<file path="src/rtl/cla_adder_pipe.sv">
// Two-stage pipelined carry-lookahead adder/subtractor. 4-bit lookahead groups feed a
// second, fully flattened lookahead level; elastic valid/ready pipeline buffers 2 beats.
module cla_adder_pipe #(
   parameter int WIDTH = 16
) (
   input  logic             clk,
   input  logic             rst_n,
   input  logic             in_valid,
   output logic             in_ready,
   input  logic [WIDTH-1:0] a,
   input  logic [WIDTH-1:0] b,
   input  logic             cin,
   input  logic             sub,
   output logic             out_valid,
   input  logic             out_ready,
   output logic [WIDTH-1:0] sum,
   output logic             cout,
   output logic             ovf,
   output logic             zero
);
   localparam int NG = WIDTH / 4;

   // Group generate of one 4-bit lookahead block.
   function automatic logic grp_generate(input logic [3:0] p, input logic [3:0] g);
      return g[3] | (p[3] & g[2]) | (p[3] & p[2] & g[1]) | (p[3] & p[2] & p[1] & g[0]);
   endfunction

   function automatic logic [3:0] grp_carries(input logic [3:0] p, input logic [3:0] g,
                                              input logic c_in);
      logic [3:0] c;
      c[0] = c_in;
      c[1] = g[0] | (p[0] & c_in);
      c[2] = g[1] | (p[1] & g[0]) | (p[1] & p[0] & c_in);
      c[3] = g[2] | (p[2] & g[1]) | (p[2] & p[1] & g[0]) | (p[2] & p[1] & p[0] & c_in);
      return c;
   endfunction

   // Each group carry is a flat sum-of-products over all lower groups, not a ripple.
   function automatic logic [NG:0] lookahead_carries(input logic [NG-1:0] gp,
                                                     input logic [NG-1:0] gg,
                                                     input logic c0);
      logic [NG:0] c;
      logic        acc;
      logic        prod;
      c    = '0;
      c[0] = c0;
      for (int k = 0; k < NG; k++) begin
         acc  = gg[k];
         prod = gp[k];
         for (int j = k - 1; j >= 0; j--) begin
            acc  = acc | (prod & gg[j]);
            prod = prod & gp[j];
         end
         c[k+1] = acc | (prod & c0);
      end
      return c;
   endfunction

   logic [WIDTH-1:0] b_e_s;
   logic             c0_s;
   logic [WIDTH-1:0] p_s;
   logic [WIDTH-1:0] g_s;
   logic [NG-1:0]    gp_s;
   logic [NG-1:0]    gg_s;

   logic             s2_adv_s;
   logic             s1_adv_s;
   logic             s1_load_s;
   logic             s2_load_s;

   logic             s1_valid_r;
   logic [WIDTH-1:0] p_r;
   logic [WIDTH-1:0] g_r;
   logic [NG-1:0]    gp_r;
   logic [NG-1:0]    gg_r;
   logic             c0_r;
   logic             a_msb_r;
   logic             b_msb_r;

   logic [NG:0]      cg_s;
   logic [WIDTH-1:0] c_s;
   logic [WIDTH-1:0] sum_s;
   logic             ovf_s;

   logic             s2_valid_r;
   logic [WIDTH-1:0] sum_r;
   logic             cout_r;
   logic             ovf_r;
   logic             zero_r;

   // Handshake: in_ready depends on pipeline state and out_ready only, never on in_valid.
   always_comb begin
      s2_adv_s  = ~s2_valid_r | out_ready;
      s1_adv_s  = ~s1_valid_r | s2_adv_s;
      s1_load_s = in_valid & s1_adv_s;
      s2_load_s = s1_valid_r & s2_adv_s;
      in_ready  = s1_adv_s;
   end

   // Stage 1 combinational: effective operands, bit and group propagate/generate.
   always_comb begin
      if (sub) begin
         b_e_s = ~b;
         c0_s  = 1'b1;
      end else begin
         b_e_s = b;
         c0_s  = cin;
      end
      p_s  = a ^ b_e_s;
      g_s  = a & b_e_s;
      gp_s = '0;
      gg_s = '0;
      for (int k = 0; k < NG; k++) begin
         gp_s[k] = &p_s[4*k +: 4];
         gg_s[k] = grp_generate(p_s[4*k +: 4], g_s[4*k +: 4]);
      end
   end

   // Stage 1 register.
   always_ff @(posedge clk or negedge rst_n) begin
      if (!rst_n) begin
         s1_valid_r <= 1'b0;
         p_r        <= '0;
         g_r        <= '0;
         gp_r       <= '0;
         gg_r       <= '0;
         c0_r       <= 1'b0;
         a_msb_r    <= 1'b0;
         b_msb_r    <= 1'b0;
      end else begin
         if (s1_adv_s) begin
            s1_valid_r <= in_valid;
         end
         if (s1_load_s) begin
            p_r     <= p_s;
            g_r     <= g_s;
            gp_r    <= gp_s;
            gg_r    <= gg_s;
            c0_r    <= c0_s;
            a_msb_r <= a[WIDTH-1];
            b_msb_r <= b_e_s[WIDTH-1];
         end
      end
   end

   // Stage 2 combinational: second-level group carries, in-group carries, sum and flags.
   always_comb begin
      cg_s = lookahead_carries(gp_r, gg_r, c0_r);
      c_s  = '0;
      for (int k = 0; k < NG; k++) begin
         c_s[4*k +: 4] = grp_carries(p_r[4*k +: 4], g_r[4*k +: 4], cg_s[k]);
      end
      sum_s = p_r ^ c_s;
      // Like-signed operands producing an opposite-signed result.
      ovf_s = ~(a_msb_r ^ b_msb_r) & (a_msb_r ^ sum_s[WIDTH-1]);
   end

   // Stage 2 register; holds the presented result until the consumer takes it.
   always_ff @(posedge clk or negedge rst_n) begin
      if (!rst_n) begin
         s2_valid_r <= 1'b0;
         sum_r      <= '0;
         cout_r     <= 1'b0;
         ovf_r      <= 1'b0;
         zero_r     <= 1'b0;
      end else begin
         if (s2_adv_s) begin
            s2_valid_r <= s1_valid_r;
         end
         if (s2_load_s) begin
            sum_r  <= sum_s;
            cout_r <= cg_s[NG];
            ovf_r  <= ovf_s;
            zero_r <= ~|sum_s;
         end
      end
   end

   assign out_valid = s2_valid_r;
   assign sum       = sum_r;
   assign cout      = cout_r;
   assign ovf       = ovf_r;
   assign zero      = zero_r;

endmodule
</file>
<file path="config.mk">
export PLATFORM = ihp-sg13g2
export DESIGN_NAME = cla_adder_pipe
export DESIGN_NICKNAME = d
export VERILOG_FILES = /design/src/rtl/cla_adder_pipe.sv
export SDC_FILE = /design/constraint.sdc
export NUM_CORES = 1
export LEC_CHECK = 0
export BUFFER_PORTS_ARGS = -buffer_cell sg13g2_buf_4
export CAP_MARGIN = 20
export CORE_MARGIN = 20
export CORE_UTILIZATION = 55
export CTS_CLUSTER_DIAMETER = 150
export DETAILED_ROUTE_END_ITERATION = 10
export GPL_ROUTABILITY_DRIVEN = 0
export PLACE_DENSITY = 0.78
export SETUP_SLACK_MARGIN = 0.02
export SLEW_MARGIN = 20
export SYNTH_ARGS = -nofsm -noshare
export SYNTH_HDL_FRONTEND = slang
export SYNTH_SLANG_ARGS = --single-unit
</file>
<file path="constraint.sdc">
create_clock -name clk -period 1.9 [get_ports clk]
set_input_delay 0.095 -clock clk [delete_from_list [all_inputs] [get_ports clk]]
set_output_delay 0.095 -clock clk [all_outputs]
set_load 0.05 [all_outputs]
</file>
<file path="ihp-sg13g2_excerpts/config.mk">
# Some lines of ihp-sg13g2/config.mk
# The design's config.mk overrides what is set with ?=.
export DONT_USE_CELLS += \
sg13g2_lgcp_1 \
sg13g2_sighold \
sg13g2_slgcp_1 \
sg13g2_dfrbp_2
export CORE_MARGIN ?= 17.5
export PLACE_DENSITY ?= 0.65
export MIN_ROUTING_LAYER    ?= Metal2
export MAX_ROUTING_LAYER    ?= Metal5
</file>
<file path="ihp-sg13g2_excerpts/tech.lef">
# Some lines of ihp-sg13g2/lef/sg13g2_tech.lef
LAYER Metal2
  TYPE ROUTING ;
  DIRECTION VERTICAL ;
  PITCH 0.48 ;
  WIDTH 0.20 ;
END Metal2
LAYER Metal3
  TYPE ROUTING ;
  DIRECTION HORIZONTAL ;
  PITCH 0.42 ;
  WIDTH 0.20 ;
END Metal3
LAYER Metal4
  TYPE ROUTING ;
  DIRECTION VERTICAL ;
  PITCH 0.48 ;
  WIDTH 0.20 ;
END Metal4
LAYER Metal5
  TYPE ROUTING ;
  DIRECTION HORIZONTAL ;
  PITCH 0.42 ;
  WIDTH 0.20 ;
END Metal5
# Some lines of ihp-sg13g2/lef/sg13g2_stdcell.lef
SITE CoreSite
  CLASS CORE ;
  SIZE 0.48 BY 3.78 ;
END CoreSite
</file>
<file path="ihp-sg13g2_excerpts/setRC.tcl">
# Some lines of ihp-sg13g2/setRC.tcl
# kohm/um and pF/um, for estimates until the routed wires are extracted.
set_layer_rc -layer Metal2 -resistance 2.53519E-03 -capacitance 1.69121E-04
set_layer_rc -layer Metal3 -resistance 1.54329E-03 -capacitance 1.82832E-04
set_layer_rc -layer Metal4 -resistance 6.31424E-04 -capacitance 1.66454E-04
set_layer_rc -layer Metal5 -resistance 6.84051E-04 -capacitance 8.57431E-05
set_wire_rc -signal -resistance 2.07259E-03 -capacitance 1.73072E-04
set_wire_rc -clock -resistance 2.48603E-03 -capacitance 1.44812E-04
</file>
<file path="ihp-sg13g2_excerpts/cells.lib">
/* Excerpt of the cell library that the flow read, with its values unchanged. It holds, for a
   selection of cell families, the type with the most total area after synthesis (run 1). It also
   covers part of the worst setup path after layout (run 1). Delay tables are given for some arcs of
   that path. Where several tables fit an arc's edges, the slowest sets its delay; tables that set
   no delay on this path are left out. Other cells, attributes and tables are omitted. */
/* ihp-sg13g2/lib/sg13g2_stdcell_typ_1p20V_25C.lib */
library (sg13g2_stdcell_typ_1p20V_25C) {
  delay_model : table_lookup;
  capacitive_load_unit (1,pf);
  leakage_power_unit : "1pW";
  time_unit : "1ns";
  voltage_unit : "1V";
  nom_temperature : 25;
  nom_voltage : 1.2;
  operating_conditions (sg13g2_stdcell_typ_1p20V_25C) {
    process : 1;
    temperature : 25;
    voltage : 1.2;
  }
  lu_table_template (TIMING_DELAY_7x7ds1) {
    variable_1 : input_net_transition;
    variable_2 : total_output_net_capacitance;
  }
  cell (sg13g2_a221oi_1) {
    area : 14.5152;
    pin (Y) {
      direction : "output";
      function : "!((A1*A2)+(B1*B2)+C1)";
      timing () {
        related_pin : "A1";
        timing_sense : negative_unate;
        timing_type : combinational;
        when : "(A2 * B1 * !B2 * !C1)";
        cell_rise (TIMING_DELAY_7x7ds1) {
          index_1 ("0.0186, 0.0966, 0.174, 0.3294, 0.6408, 1.263, 2.5074");
          index_2 ("0.001, 0.0234, 0.039, 0.0648, 0.108, 0.18, 0.3");
          values ( \
            "0.10679, 0.30735, 0.444921, 0.671691, 1.05128, 1.68375, 2.7378", \
            "0.135137, 0.3378, 0.475713, 0.703604, 1.08316, 1.71695, 2.77014", \
            "0.154811, 0.360753, 0.498959, 0.72667, 1.1073, 1.73988, 2.79421", \
            "0.183059, 0.401952, 0.541986, 0.770378, 1.15091, 1.784, 2.83895", \
            "0.219355, 0.471195, 0.61993, 0.854234, 1.2376, 1.87153, 2.92674", \
            "0.256057, 0.574737, 0.74316, 0.998888, 1.39894, 2.04265, 3.09675", \
            "0.29415, 0.717137, 0.92849, 1.22462, 1.67253, 2.3567, 3.43885" \
          );
        }
      }
    }
    pin (A1) {
      direction : "input";
      capacitance : 0.00296655;
    }
    pin (A2) {
      direction : "input";
      capacitance : 0.00300247;
    }
    pin (B1) {
      direction : "input";
      capacitance : 0.00292453;
    }
    pin (B2) {
      direction : "input";
      capacitance : 0.00302059;
    }
    pin (C1) {
      direction : "input";
      capacitance : 0.0028559;
    }
  }
  cell (sg13g2_dfrbpq_1) {
    area : 48.9888;
    cell_leakage_power : 510.516;
    pin (Q) {
      direction : "output";
      function : "IQ";
    }
    pin (CLK) {
      direction : "input";
      capacitance : 0.00276968;
    }
    pin (D) {
      direction : "input";
      capacitance : 0.00141962;
    }
    pin (RESET_B) {
      direction : "input";
      capacitance : 0.00508666;
    }
    ff (IQ,IQN) {
      clear : "RESET_B'";
      clocked_on : "CLK";
      next_state : "D";
    }
  }
  cell (sg13g2_nand2_1) {
    area : 7.2576;
    cell_leakage_power : 81.2456;
    pin (Y) {
      direction : "output";
      function : "!(A*B)";
    }
    pin (A) {
      direction : "input";
      capacitance : 0.00288593;
    }
    pin (B) {
      direction : "input";
      capacitance : 0.00297812;
    }
  }
  cell (sg13g2_o21ai_1) {
    area : 9.072;
    cell_leakage_power : 126.64;
    pin (Y) {
      direction : "output";
      function : "!((A1+A2)*B1)";
      timing () {
        related_pin : "A2";
        timing_sense : negative_unate;
        timing_type : combinational;
        cell_fall (TIMING_DELAY_7x7ds1) {
          index_1 ("0.0186, 0.0966, 0.174, 0.3294, 0.6408, 1.263, 2.5074");
          index_2 ("0.001, 0.0234, 0.039, 0.0648, 0.108, 0.18, 0.3");
          values ( \
            "0.0393224, 0.133673, 0.19786, 0.304057, 0.481726, 0.777599, 1.27088", \
            "0.0625656, 0.168741, 0.233757, 0.340186, 0.518086, 0.81456, 1.30742", \
            "0.0752713, 0.197652, 0.26575, 0.373535, 0.551716, 0.848064, 1.34173", \
            "0.0903018, 0.244209, 0.320506, 0.435625, 0.617644, 0.914489, 1.40805", \
            "0.105905, 0.314431, 0.408094, 0.540585, 0.739224, 1.04678, 1.54334", \
            "0.119384, 0.412472, 0.536391, 0.703169, 0.938571, 1.28172, 1.80436", \
            "0.127418, 0.532428, 0.707497, 0.935265, 1.23622, 1.65535, 2.25106" \
          );
        }
      }
    }
    pin (A1) {
      direction : "input";
      capacitance : 0.00337155;
    }
    pin (A2) {
      direction : "input";
      capacitance : 0.0033406;
    }
    pin (B1) {
      direction : "input";
      capacitance : 0.00320963;
    }
  }
  cell (sg13g2_xnor2_1) {
    area : 14.5152;
    cell_leakage_power : 194.767;
    pin (Y) {
      direction : "output";
      function : "!(A^B)";
    }
    pin (A) {
      direction : "input";
      capacitance : 0.00562179;
    }
    pin (B) {
      direction : "input";
      capacitance : 0.00508831;
    }
  }
}
</file>
# Use of the excerpt's cells after synthesis (run 1)
[synth_cells_by_type] lib_cell="dfrbpq_1" n=60 area_um2=2939.3
[synth_cells_by_type] lib_cell="o21ai_1" n=64 area_um2=580.6
[synth_cells_by_type] lib_cell="nand2_1" n=76 area_um2=551.6
[synth_cells_by_type] lib_cell="xnor2_1" n=34 area_um2=493.5
[synth_cells_by_type] lib_cell="a221oi_1" n=7 area_um2=101.6
[synth_cells_by_type] lib_cell="other types (26)" n=183 area_um2=2001.1
[synth_cells_by_type] lib_cell="all cells" n=424 area_um2=6667.7

# Slew, load and delay along the final worst setup path (run 1)
# Loads are pin plus wire capacitance. Wire resistance can move a delay away from a plain table lookup.
[layout_launch] path_kind="register -> register" launch_clock_arrival_ns=0.3287
[layout_arcs] lib_cell="dfrbpq_1" pins="CLK to Q" edge_in_out="rise to fall" input_wire_delay_ns=0.0000 in_slew_ns=0.0298 fanout=7 load_cap_pF=0.0256 arc_delay_ns=0.2193 out_arrival_ns=0.5479
[layout_arcs] lib_cell="a21o_2" pins="A1 to X" edge_in_out="fall to fall" input_wire_delay_ns=0.0002 in_slew_ns=0.0842 fanout=8 load_cap_pF=0.0347 arc_delay_ns=0.1979 out_arrival_ns=0.7460
[layout_arcs] lib_cell="a221oi_1" pins="A1 to Y" edge_in_out="fall to rise" input_wire_delay_ns=0.0004 in_slew_ns=0.0790 fanout=2 load_cap_pF=0.0120 arc_delay_ns=0.2278 out_arrival_ns=0.9742
[layout_arcs] lib_cell="o21ai_1" pins="A2 to Y" edge_in_out="rise to fall" input_wire_delay_ns=0.0001 in_slew_ns=0.2101 fanout=3 load_cap_pF=0.0185 arc_delay_ns=0.1798 out_arrival_ns=1.1542
[layout_arcs] lib_cell="mux2_1" pins="S to X" edge_in_out="fall to rise" input_wire_delay_ns=0.0001 in_slew_ns=0.1394 fanout=1 load_cap_pF=0.0038 arc_delay_ns=0.1689 out_arrival_ns=1.3232
[layout_arcs] lib_cell="nand4_1" pins="B to Y" edge_in_out="rise to fall" input_wire_delay_ns=0.0000 in_slew_ns=0.0344 fanout=1 load_cap_pF=0.0038 arc_delay_ns=0.0986 out_arrival_ns=1.4218
[layout_arcs] lib_cell="o21ai_1" pins="A2 to Y" edge_in_out="fall to rise" input_wire_delay_ns=0.0000 in_slew_ns=0.0942 fanout=1 load_cap_pF=0.0027 arc_delay_ns=0.0991 out_arrival_ns=1.5210
[layout_capture] t_arrival_ns=1.5210 required_time_ns=2.1008 slack_ns=0.5798

==> flow_metrics.env, run 1 <==
export IMPL_status="finished with violations"
export IMPL_violations="max-fanout violations"
export IMPL_min_from="b[9]"
export IMPL_drv_fanout=1
export IMPL_rsz0062_at_grt="no"
export IMPL_setup_worst_path_end_class="flip-flop"
export IMPL_leakage_uw=0.283
export IMPL_finalClockSkew_ps=3.12
export IMPL_wl_metal2_um=6170
export IMPL_diodes=0
export IMPL_synth_top_area_frac=0.441
export IMPL_synth_cell_types=31
export IMPL_wl_metal4_um=162
export IMPL_wl_metal3_um=5450
export IMPL_min_path_cells=4
export IMPL_final_util=0.699
export IMPL_fp_dieH_um=150
export IMPL_dp_hpwl_um=9400
export IMPL_power_density_nw_per_um2=521
export IMPL_setup_viol=0
export IMPL_grt_pass1_wl_um=19000
export IMPL_avgSynthCellArea_sq_um=15.7
export IMPL_grt_usage=0.0748
export IMPL_gr_total_overflow=0
export IMPL_cts_sinks=60
export IMPL_clockBufferDepth=2
export IMPL_finalHoldViolCount=0
export IMPL_clk_pin_slew_worst_paths_ps=30
export IMPL_synth_warnings=1
export IMPL_taps=0
export IMPL_wl_per_cell_um=22.6
export IMPL_ant_nets=0
export IMPL_drive_gt1_frac=0.149
export IMPL_worst_pin_slew_ps=231
export IMPL_max_vdd_ir_drop_uv=8460
export IMPL_cp_arrival_ps=1520
export IMPL_synth_seq_area_share=0.441
export IMPL_dr_pass1_iters=4
export IMPL_fin_nets=558
export IMPL_drcViolationCount=0
export IMPL_synth_top_cell_by_area="dfrbpq_1"
export IMPL_cts_setup_buffers=0
export IMPL_synthFlopType="dfrbpq_1"
export IMPL_io_buffers=58
export IMPL_start_util=0.573
export IMPL_crit_path_start_kind="flip-flop"
export IMPL_syn_num_nets=462
export IMPL_ys_seq_elements=60
export IMPL_r2r_slack_ps=580
export IMPL_synth_cells=424
export IMPL_drt_iter0_drc=120
export IMPL_die_width_um=150
export IMPL_syn2layout_area_growth_pct=21.9
export IMPL_fmax_mhz=757
export IMPL_cts_tree="done"
export IMPL_via_per_inst=5.84
export IMPL_path_class="flip-flop to flip-flop"
export IMPL_ctsResizeCount=0
export IMPL_min_period_ps=1320
export IMPL_grt_pass1_vias=3169
export IMPL_core_sq_um=11600
export IMPL_hold_buffers=17
export IMPL_grt_max_degree=17
export IMPL_cp_required_ps=2100
export IMPL_htree_levels=4
export IMPL_antenna_found_initial=0
export IMPL_r2r_start="c0_r$_DFFE_PN0P_"
export IMPL_min_path_type="primary input to flip-flop"
export IMPL_synth_area_sq_um=6670
export IMPL_cts_root_buf="buf_4"
export IMPL_reg2reg_to="zero$_DFFE_PN0P_"
export IMPL_cap_violations=0
export IMPL_vias=3051
export IMPL_critPathMaxFanout=8
export IMPL_slew_headroom=0.908
export IMPL_clkLatencyLatePin_ps=330
export IMPL_fin_tns_setup_ps=0
export IMPL_die_area_sq_um=22500
export IMPL_post_route_period_util=0.695
export IMPL_min_to="g_r[9]$_DFFE_PN0P_"
export IMPL_reg2regPathDepth=6
export IMPL_final_max_slew_violation_count=0
export IMPL_wirelength_um=11800
export IMPL_io_pins=59
export IMPL_yosys_top_cells_area="dfrbpq_1 (44%), o21ai_1 (8.7%), nand2_1 (8.3%)"
export IMPL_rows=28
export IMPL_cts_buffers=17
-- placed cells by master, fill, tap and decap left out, drive strengths merged, types with 6 or more instances in the layout --
cell / Yosys / layout
a21o: 11 / 11
a21oi: 13 / 13
a221oi: 7 / 7
and2: 6 / 6
buf: 30 / 107
dfrbpq: 60 / 60
dlygate4sd3: 0 / 17
inv: 12 / 16
mux2: 10 / 10
nand2: 76 / 76
nand2b: 11 / 11
nand3: 6 / 6
nor2: 6 / 6
nor2b: 8 / 8
nor3: 9 / 9
o21ai: 64 / 64
or2: 8 / 8
xnor2: 34 / 34
xor2: 29 / 29
-- routing by layer --
| metal | vias to the layer above | GRT usage | part of all wire |
|---|---|---|---|
| Metal1 | 1680 | - | - |
| Metal2 | 1337 | 0.183 | 0.52 |
| Metal3 | 32 | 0.123 | 0.46 |
| Metal4 | 2 | 0 | 0.014 |
| Metal5 | - | 0 | 0.00059 |
-- kinds of logic after synthesis --
family	share of synthesized area
mux	0.0272
simple gates	0.189
buf+inv	0.0555
compound gates	0.150
xor+xnor	0.137
flops	0.441
-- final cells by class --
cell class                      instances  area, sq um
Inverter                               12         65.3
Sequential cell                        60         2940
Timing Repair Buffer                  107         1350
Multi-Input combinational cell        322         3360
Fill cell                             536         3500
Clock inverter                          4         21.8
Clock buffer                           17          392
-- report_power, final --
group          total [uW]  switching, uW  internal [uW]
logic                1040            592            445
registers            2210            147           2060
clock network         986            346            639
-- stage by stage --
stage                     cell area (sq um)  worst slack, ps  hold slack, ps  cells  total power (uW)
after floorplan                        6670              344             192    424              2890
after global placement                 7440              632             260    484              3220
after detailed placement               7440              588             263    484              3250
after CTS                              8130              578            23.6    522              4260
after global routing                   8130              489            39.5    522              4410
final                                  8130              580            36.2    522              4230
-- worst max-delay path: stages (launching register included) --
cell	delay [ps]
dfrbpq_1	220
a21o_2	200
a221oi_1	230
o21ai_1	180
mux2_1	170
nand4_1	100
o21ai_1	100
-- registers in the layout, summed over array words and instances, names as in the netlist --
name	count
gg_r	4
ovf	1
b_msb_r	1
p_r	16
a_msb_r	1
zero	1
cout	1
gp_r	4
s1_valid_r	1
c0_r	1
g_r	12
out_valid	1
sum	16
-- how the worst max path moves through the flow --
| stage | from | endpoint |
|---|---|---|
| after floorplan | out_valid$_DFFE_PN0P_ | gg_r[0]$_DFFE_PN0P_ |
| after global placement | sub | gg_r[3]$_DFFE_PN0P_ |
| after detailed placement | c0_r$_DFFE_PN0P_ | zero$_DFFE_PN0P_ |
| after CTS | c0_r$_DFFE_PN0P_ | zero$_DFFE_PN0P_ |
| after global routing | c0_r$_DFFE_PN0P_ | zero$_DFFE_PN0P_ |
| final | c0_r$_DFFE_PN0P_ | zero$_DFFE_PN0P_ |
-- synthesized netlist by cell type (6+ instances only) --
master    number
nand2_1       76
o21ai_1       64
dfrbpq_1      60
xnor2_1       34
xor2_1        29
buf_1         19
a21oi_1       12
inv_1         12
nand2b_1      11
a21o_1        10
mux2_1        10
nor3_1         9
nor2b_1        8
or2_1          8
a221oi_1       7
and2_1         6
buf_2          6
nand3_1        6
nor2_1         6
(Power assumes the default switching activity.)
==> run 2: changes to the inputs <==
ABC_AREA = 1   (was not set)
CORE_UTILIZATION = 51   (was 55)
clock period = 1.2 ns   (was 1.9 ns; I/O delays follow)
==> run 2 against run 1 <==
The run still ends with max-fanout violations unresolved. Die area decreased by 5.5%. Worst setup slack got worse by 550 ps. Flip-flop and latch count unchanged. Maximum frequency increased by 13%. First-iteration DRC count decreased by 3.3%. Register-to-register slack got worse by 550 ps. Cell count decreased by 7.5%. Total power increased by 57%. Clock-buffer cell count unchanged. Largest cell class is now flip-flops and latches. Highest routed layer is now Metal4.
==> flow_metrics.env, run 2 <==
export IMPL_power_density_nw_per_um2=887
export IMPL_synthFlopType="dfrbpq_1"
export IMPL_avgSynthCellArea_sq_um=15.9
export IMPL_worst_pin_slew_ps=190
export IMPL_synth_cell_types=24
export IMPL_cts_tree="done"
export IMPL_cts_root_buf="buf_4"
export IMPL_cp_required_ps=1410
export IMPL_synth_cells=360
export IMPL_syn2layout_area_growth_pct=31.0
export IMPL_grt_usage=0.0694
export IMPL_taps=0
export IMPL_violations="max-fanout violations"
export IMPL_antenna_found_initial=0
export IMPL_final_max_slew_violation_count=0
export IMPL_synth_top_cell_by_area="dfrbpq_1"
export IMPL_path_class="flip-flop to flip-flop"
export IMPL_slew_headroom=0.924
export IMPL_drv_fanout=1
export IMPL_clkLatencyLatePin_ps=330
export IMPL_fin_nets=519
export IMPL_crit_path_start_kind="flip-flop"
export IMPL_min_path_type="primary input to flip-flop"
export IMPL_core_sq_um=10800
export IMPL_grt_max_degree=17
export IMPL_min_period_ps=1170
export IMPL_power_total_uw=6640
export IMPL_dr_pass1_iters=4
export IMPL_status="finished with violations"
export IMPL_grt_pass1_vias=2757
export IMPL_reg2reg_to="zero$_DFFE_PN0P_"
export IMPL_leakage_uw=0.264
export IMPL_ant_nets=0
export IMPL_fp_dieH_um=146
export IMPL_synth_top_area_frac=0.514
export IMPL_drive_gt1_frac=0.251
export IMPL_layout_common_cells="buf_4 (63), nor2_1 (58), dfrbpq_1 (58)"
export IMPL_post_route_period_util=0.976
export IMPL_yosys_top_cells_area="dfrbpq_1 (51%), nor2_1 (7.5%), a21oi_1 (6.8%)"
export IMPL_vias=2522
export IMPL_diodes=0
export IMPL_io_buffers=58
export IMPL_wl_per_cell_um=21.0
export IMPL_via_per_inst=5.22
export IMPL_finalHoldViolCount=0
export IMPL_cap_violations=0
export IMPL_grt_pass1_wl_um=16500
export IMPL_fill_cells=501
export IMPL_io_pins=59
export IMPL_fin_cells=483
export IMPL_ys_seq_elements=60
export IMPL_r2r_slack_ps=30
export IMPL_reg2regPathDepth=15
export IMPL_cts_buffers=17
export IMPL_clk_pin_slew_worst_paths_ps=30
export IMPL_critPathLaunch="c0_r$_DFFE_PN0P_"
export IMPL_rows=27
export IMPL_gr_total_overflow=0
export IMPL_synth_warnings=1
export IMPL_cp_arrival_ps=1380
export IMPL_rsz0062_at_grt="yes"
export IMPL_dp_hpwl_um=8030
export IMPL_die_width_um=146
export IMPL_synth_area_sq_um=5720
export IMPL_synth_top_cells_by_count="dfrbpq_1 (60), nor2_1 (59), a21oi_1 (43), inv_1 (43), nand2_1 (26)"
export IMPL_fmax_mhz=854
export IMPL_cts_sinks=60
export IMPL_critPathMaxFanout=4
export IMPL_finalClockSkew_ps=3.67
export IMPL_synth_seq_area_share=0.514
export IMPL_post_place_cells=441
export IMPL_max_vdd_ir_drop_uv=25300
export IMPL_final_common_cell="buf_4"
export IMPL_setup_viol=0
export IMPL_setup_worst_path_end_class="flip-flop"
export IMPL_htree_levels=4
export IMPL_synth_most_common_cell="dfrbpq_1"
export IMPL_die_area_sq_um=21300
export IMPL_drcViolationCount=0
export IMPL_r2r_start="c0_r$_DFFE_PN0P_"
export IMPL_start_util=0.531
export IMPL_clockBufferDepth=2
export IMPL_syn_num_nets=398
export IMPL_drt_iter0_drc=116
export IMPL_wirelength_um=10200
export IMPL_cp_endpoint="zero$_DFFE_PN0P_"
[run 2: worst min-delay path by stage]
stage | startpoint | to | cells past startpoint
after floorplan | out_ready | out_valid$_DFFE_PN0P_ | 1
final | a[4] | g_r[4]$_DFFE_PN0P_ | 4
after global routing | a[4] | g_r[4]$_DFFE_PN0P_ | 4
after detailed placement | out_ready | out_valid$_DFFE_PN0P_ | 2
after global placement | out_ready | out_valid$_DFFE_PN0P_ | 2
after CTS | a[4] | g_r[4]$_DFFE_PN0P_ | 4
[run 2: routing by layer]
| metal | global-route usage | wire (um) | up-vias |
|---|---|---|---|
| Metal5 | 0 | 0 | - |
| Metal4 | 0 | 54 | 0 |
| Metal1 | - | - | 1428 |
| Metal3 | 0.112 | 4500 | 16 |
| Metal2 | 0.172 | 5610 | 1078 |
[run 2: final cells by class]
cell class | count | area [sq um] | area share
sequential | 60 | 2940 | 0.393
clock inverter | 4 | 21.8 | 0.00291
timing repair buffer | 114 | 1460 | 0.194
inverter | 44 | 245 | 0.0327
clock buffer | 17 | 392 | 0.0523
multi-input combinational | 244 | 2430 | 0.325
[run 2: kinds of logic after synthesis]
group | count (synthesis) | share of synthesized area
AO/OA/AOI/OAI | 67 | 0.110
buffers and inverters | 56 | 0.0653
AND/OR/NAND/NOR | 134 | 0.196
XOR/XNOR | 34 | 0.0863
multiplexers | 9 | 0.0285
flip-flops | 60 | 0.514
[run 2: repair_timing]
action                                  in CTS  in global routing
endpoints found under the setup margin       2                  8
pin swaps                                    7                  7
resized for setup                            2                  6
endpoints found under the hold margin       20                  0
setup buffers                                4                  3
hold buffers                                14                  0
[run 2: stage by stage]
step                utilization  hold slack (ps)  instance area [sq um]  setup WS, ps  TNS, ps
finish                    0.695             13.6                   7490          28.7        0
global route              0.695             6.13                   7490         -98.6     -270
CTS                       0.691             6.53                   7440          20.4        0
detailed placement        0.628              227                   6770         -13.4    -13.4
global placement          0.628              222                   6770          15.7        0
floorplan                     -              142                   5720          29.7        0
[run 2: critical path, stage by stage, from the launching register on]
cell and delay [ps]:
dfrbpq_2 200, nand2_2 40, nand2_2 60, nand2_2 40, nand2_2 70, nand2_2 50, nand2_2 70, nand2_2 40
nand2_2 60, nand2_2 40, nand2_2 60, nand2_2 40, nand3_1 110, nand2_2 60, nand4_1 90, nand2_1 50
[run 2: report_power, final]
group          internal [uW]  switching (uW)
Sequential              3250             184
Combinational            719             942
Clock                   1010             538
==> run 3: changes to the inputs <==
==> constraint.sdc (replaced) <==
create_clock -name clk -period 1.2 [get_ports clk]
set_input_delay 0.12 -clock clk [delete_from_list [all_inputs] [get_ports clk]]
set_output_delay 0.12 -clock clk [all_outputs]
set_load 0.05 [all_outputs]
==> run 3 against run 2 <==
The flow still finishes with violations (max-fanout violations). Critical path type unchanged. Via count grew 1.5%. Flip-flop and latch count unchanged. Utilization shrank 1.2 points. Routed wire length is 1.9% higher. Worst setup slack improved by 0.79 ps. Clock skew is 2.5 ps higher. Sequential share of layout area grew 0.72 points. Cell count down 1.4%. Largest power group unchanged. Critical path depth stayed put. Die area unchanged. Clock power hardly changed. Largest cell class unchanged.
==> flow_metrics.env, run 3 (same netlist as run 2, synthesis figures left out) <==
export IMPL_status="finished with violations"
export IMPL_violations="max-fanout violations"
export IMPL_p_sw_frac=0.252
export IMPL_layout_setup_ws_ps=29.5
export IMPL_io_buffers=58
export IMPL_drt_iter0_drc=89
export IMPL_layout_common_cells="buf_4 (60), nor2_1 (57), dfrbpq_1 (57)"
export IMPL_critPathMaxFanout=3
export IMPL_p_sw_uw=1670
export IMPL_final_util=0.683
export IMPL_cts_root_buf="buf_4"
export IMPL_fin_tns_setup_ps=0
export IMPL_drv_fanout=1
export IMPL_cp_arrival_ps=1380
export IMPL_diodes=0
export IMPL_final_common_cell="buf_4"
export IMPL_dp_hpwl_um=8300
export IMPL_whs_ps=33.5
export IMPL_reg2regPathDepth=15
export IMPL_drcViolationCount=0
export IMPL_comb_power_share=0.247
export IMPL_fmax_mhz=854
export IMPL_worst_pin_slew_ps=207
export IMPL_cts_sinks=60
export IMPL_r2r_start="gg_r[0]$_DFFE_PN0P_"
export IMPL_io_pins=59
export IMPL_rsz0062_at_grt="yes"
export IMPL_cap_violations=0
export IMPL_min_to="c0_r$_DFFE_PN0P_"
export IMPL_finalClockSkew_ps=6.14
export IMPL_wirelength_um=10400
export IMPL_via_per_inst=5.38
export IMPL_clk_pin_slew_worst_paths_ps=30
export IMPL_power_frac_seq=0.520
export IMPL_min_period_ps=1170
export IMPL_intPower_uw=4960
export IMPL_min_from="cin"
export IMPL_grt_usage=0.0701
export IMPL_dpl_worst_slack_ps=-7.99
export IMPL_final_max_slew_violation_count=0
export IMPL_taps=0
export IMPL_fp_dieH_um=146
export IMPL_die_width_um=146
export IMPL_cts_buffers=17
export IMPL_leakage_uw=0.270
export IMPL_setup_viol=0
export IMPL_start_util=0.531
export IMPL_cts_tree="done"
export IMPL_fin_nets=512
export IMPL_post_route_period_util=0.975
export IMPL_clockBufferDepth=2
export IMPL_wl_per_cell_um=21.8
export IMPL_antenna_found_initial=0
export IMPL_finalHoldViolCount=0
export IMPL_min_path_type="primary input to flip-flop"
export IMPL_rows=27
export IMPL_r2r_slack_ps=30
export IMPL_syn2layout_area_growth_pct=28.7
export IMPL_grt_max_degree=17
export IMPL_die_area_sq_um=21300
export IMPL_setup_worst_path_end_class="flip-flop"
export IMPL_core_sq_um=10800
export IMPL_gr_total_overflow=0
export IMPL_grt_pass1_vias=2738
export IMPL_crit_path_start_kind="flip-flop"
export IMPL_reg2reg_to="zero$_DFFE_PN0P_"
export IMPL_clkLatencyLatePin_ps=320
export IMPL_htree_levels=4
export IMPL_ant_nets=0
export IMPL_slew_headroom=0.917
export IMPL_post_place_cells=443
export IMPL_drive_gt1_frac=0.252
export IMPL_path_class="flip-flop to flip-flop"
export IMPL_grt_pass1_wl_um=16900
export IMPL_dr_pass1_iters=4
export IMPL_min_path_cells=3
export IMPL_power_density_nw_per_um2=901
export IMPL_cp_required_ps=1410
export IMPL_fill_cells=516
export IMPL_pwr_share_clk=0.233
export IMPL_fin_cells=476
export IMPL_max_vdd_ir_drop_uv=5930
export IMPL_vias=2561
==> run 3: cell types whose count changed in the layout (fill, tap and decap cells not counted), moves of 2 or more <==
cell and delta:
buf_4 -3, dlygate4sd3_1 -10, buf_2 -2, buf_8 +2, buf_1 +6
==> run 3: per-layer routing <==
metal   part of all wire  routed length (um)  GRT usage  vias up
Metal5                 0                   0          0        -
Metal4             0.010                 105          0        0
Metal3              0.45                4700      0.114       22
Metal2              0.54                5550      0.173     1122
Metal1                 -                   -          -     1417
==> run 3: what timing repair did <==
action,in CTS,in global routing
endpoints found under the hold margin,4,0
endpoints found under the setup margin,2,14
gates resized for setup,4,5
setup buffers,8,2
pin swaps,5,0
hold buffers,4,0
==> run 3: cell type report <==
cell class / instances / area, sq um / share of cell area
clock inverter: 4 / 21.8 / 0.00296
inverter: 44 / 245 / 0.0333
sequential: 60 / 2940 / 0.400
clock buffer: 17 / 392 / 0.0532
timing repair buffer: 107 / 1320 / 0.180
multi-input combinational: 244 / 2440 / 0.331
==> run 3: how the worst max path moves through the flow <==
| stage | start | to | slack (ps) | cells past startpoint |
|---|---|---|---|---|
| after global placement | c0_r$_DFFE_PN0P_ | zero$_DFFE_PN0P_ | 30 | 12 |
| after floorplan | out_valid$_DFFE_PN0P_ | zero$_DFFE_PN0P_ | 30 | 10 |
| after CTS | gp_r[0]$_DFFE_PN0P_ | ovf$_DFFE_PN0P_ | 20 | 17 |
| after global routing | gp_r[0]$_DFFE_PN0P_ | ovf$_DFFE_PN0P_ | -100 | 16 |
| final | gg_r[0]$_DFFE_PN0P_ | zero$_DFFE_PN0P_ | 30 | 15 |
| after detailed placement | c0_r$_DFFE_PN0P_ | zero$_DFFE_PN0P_ | -8 | 12 |
==> run 3: power groups by stage <==
stage	registers (uW)	logic, uW	clock network, uW
3_3_place_gp	3460	1560	0
5_1_grt	3480	1770	1650
6_report	3450	1640	1550
4_1_cts	3450	1640	1570
3_5_place_dp	3470	1590	0
2_1_floorplan	3790	640	0
==> run 3: worst max-delay path, stage by stage, from the launching register on <==
cell	delay (ps)
dfrbpq_2	190
inv_4	30
nand2_2	70
nand2_2	40
nand2_2	70
nand2_2	40
nand2_2	60
nand2_2	40
nand2_2	60
nand2_2	40
nand2_2	60
nand2_2	40
nand3_1	110
nand2_2	60
nand4_1	100
nand2_1	40
==> run 3: through the flow <==
stage,total power [uW],instance area [sq um]
after floorplan,4430,5720
after global placement,5020,6790
after detailed placement,5050,6790
after CTS,6660,7340
after global routing,6910,7360
final,6630,7360
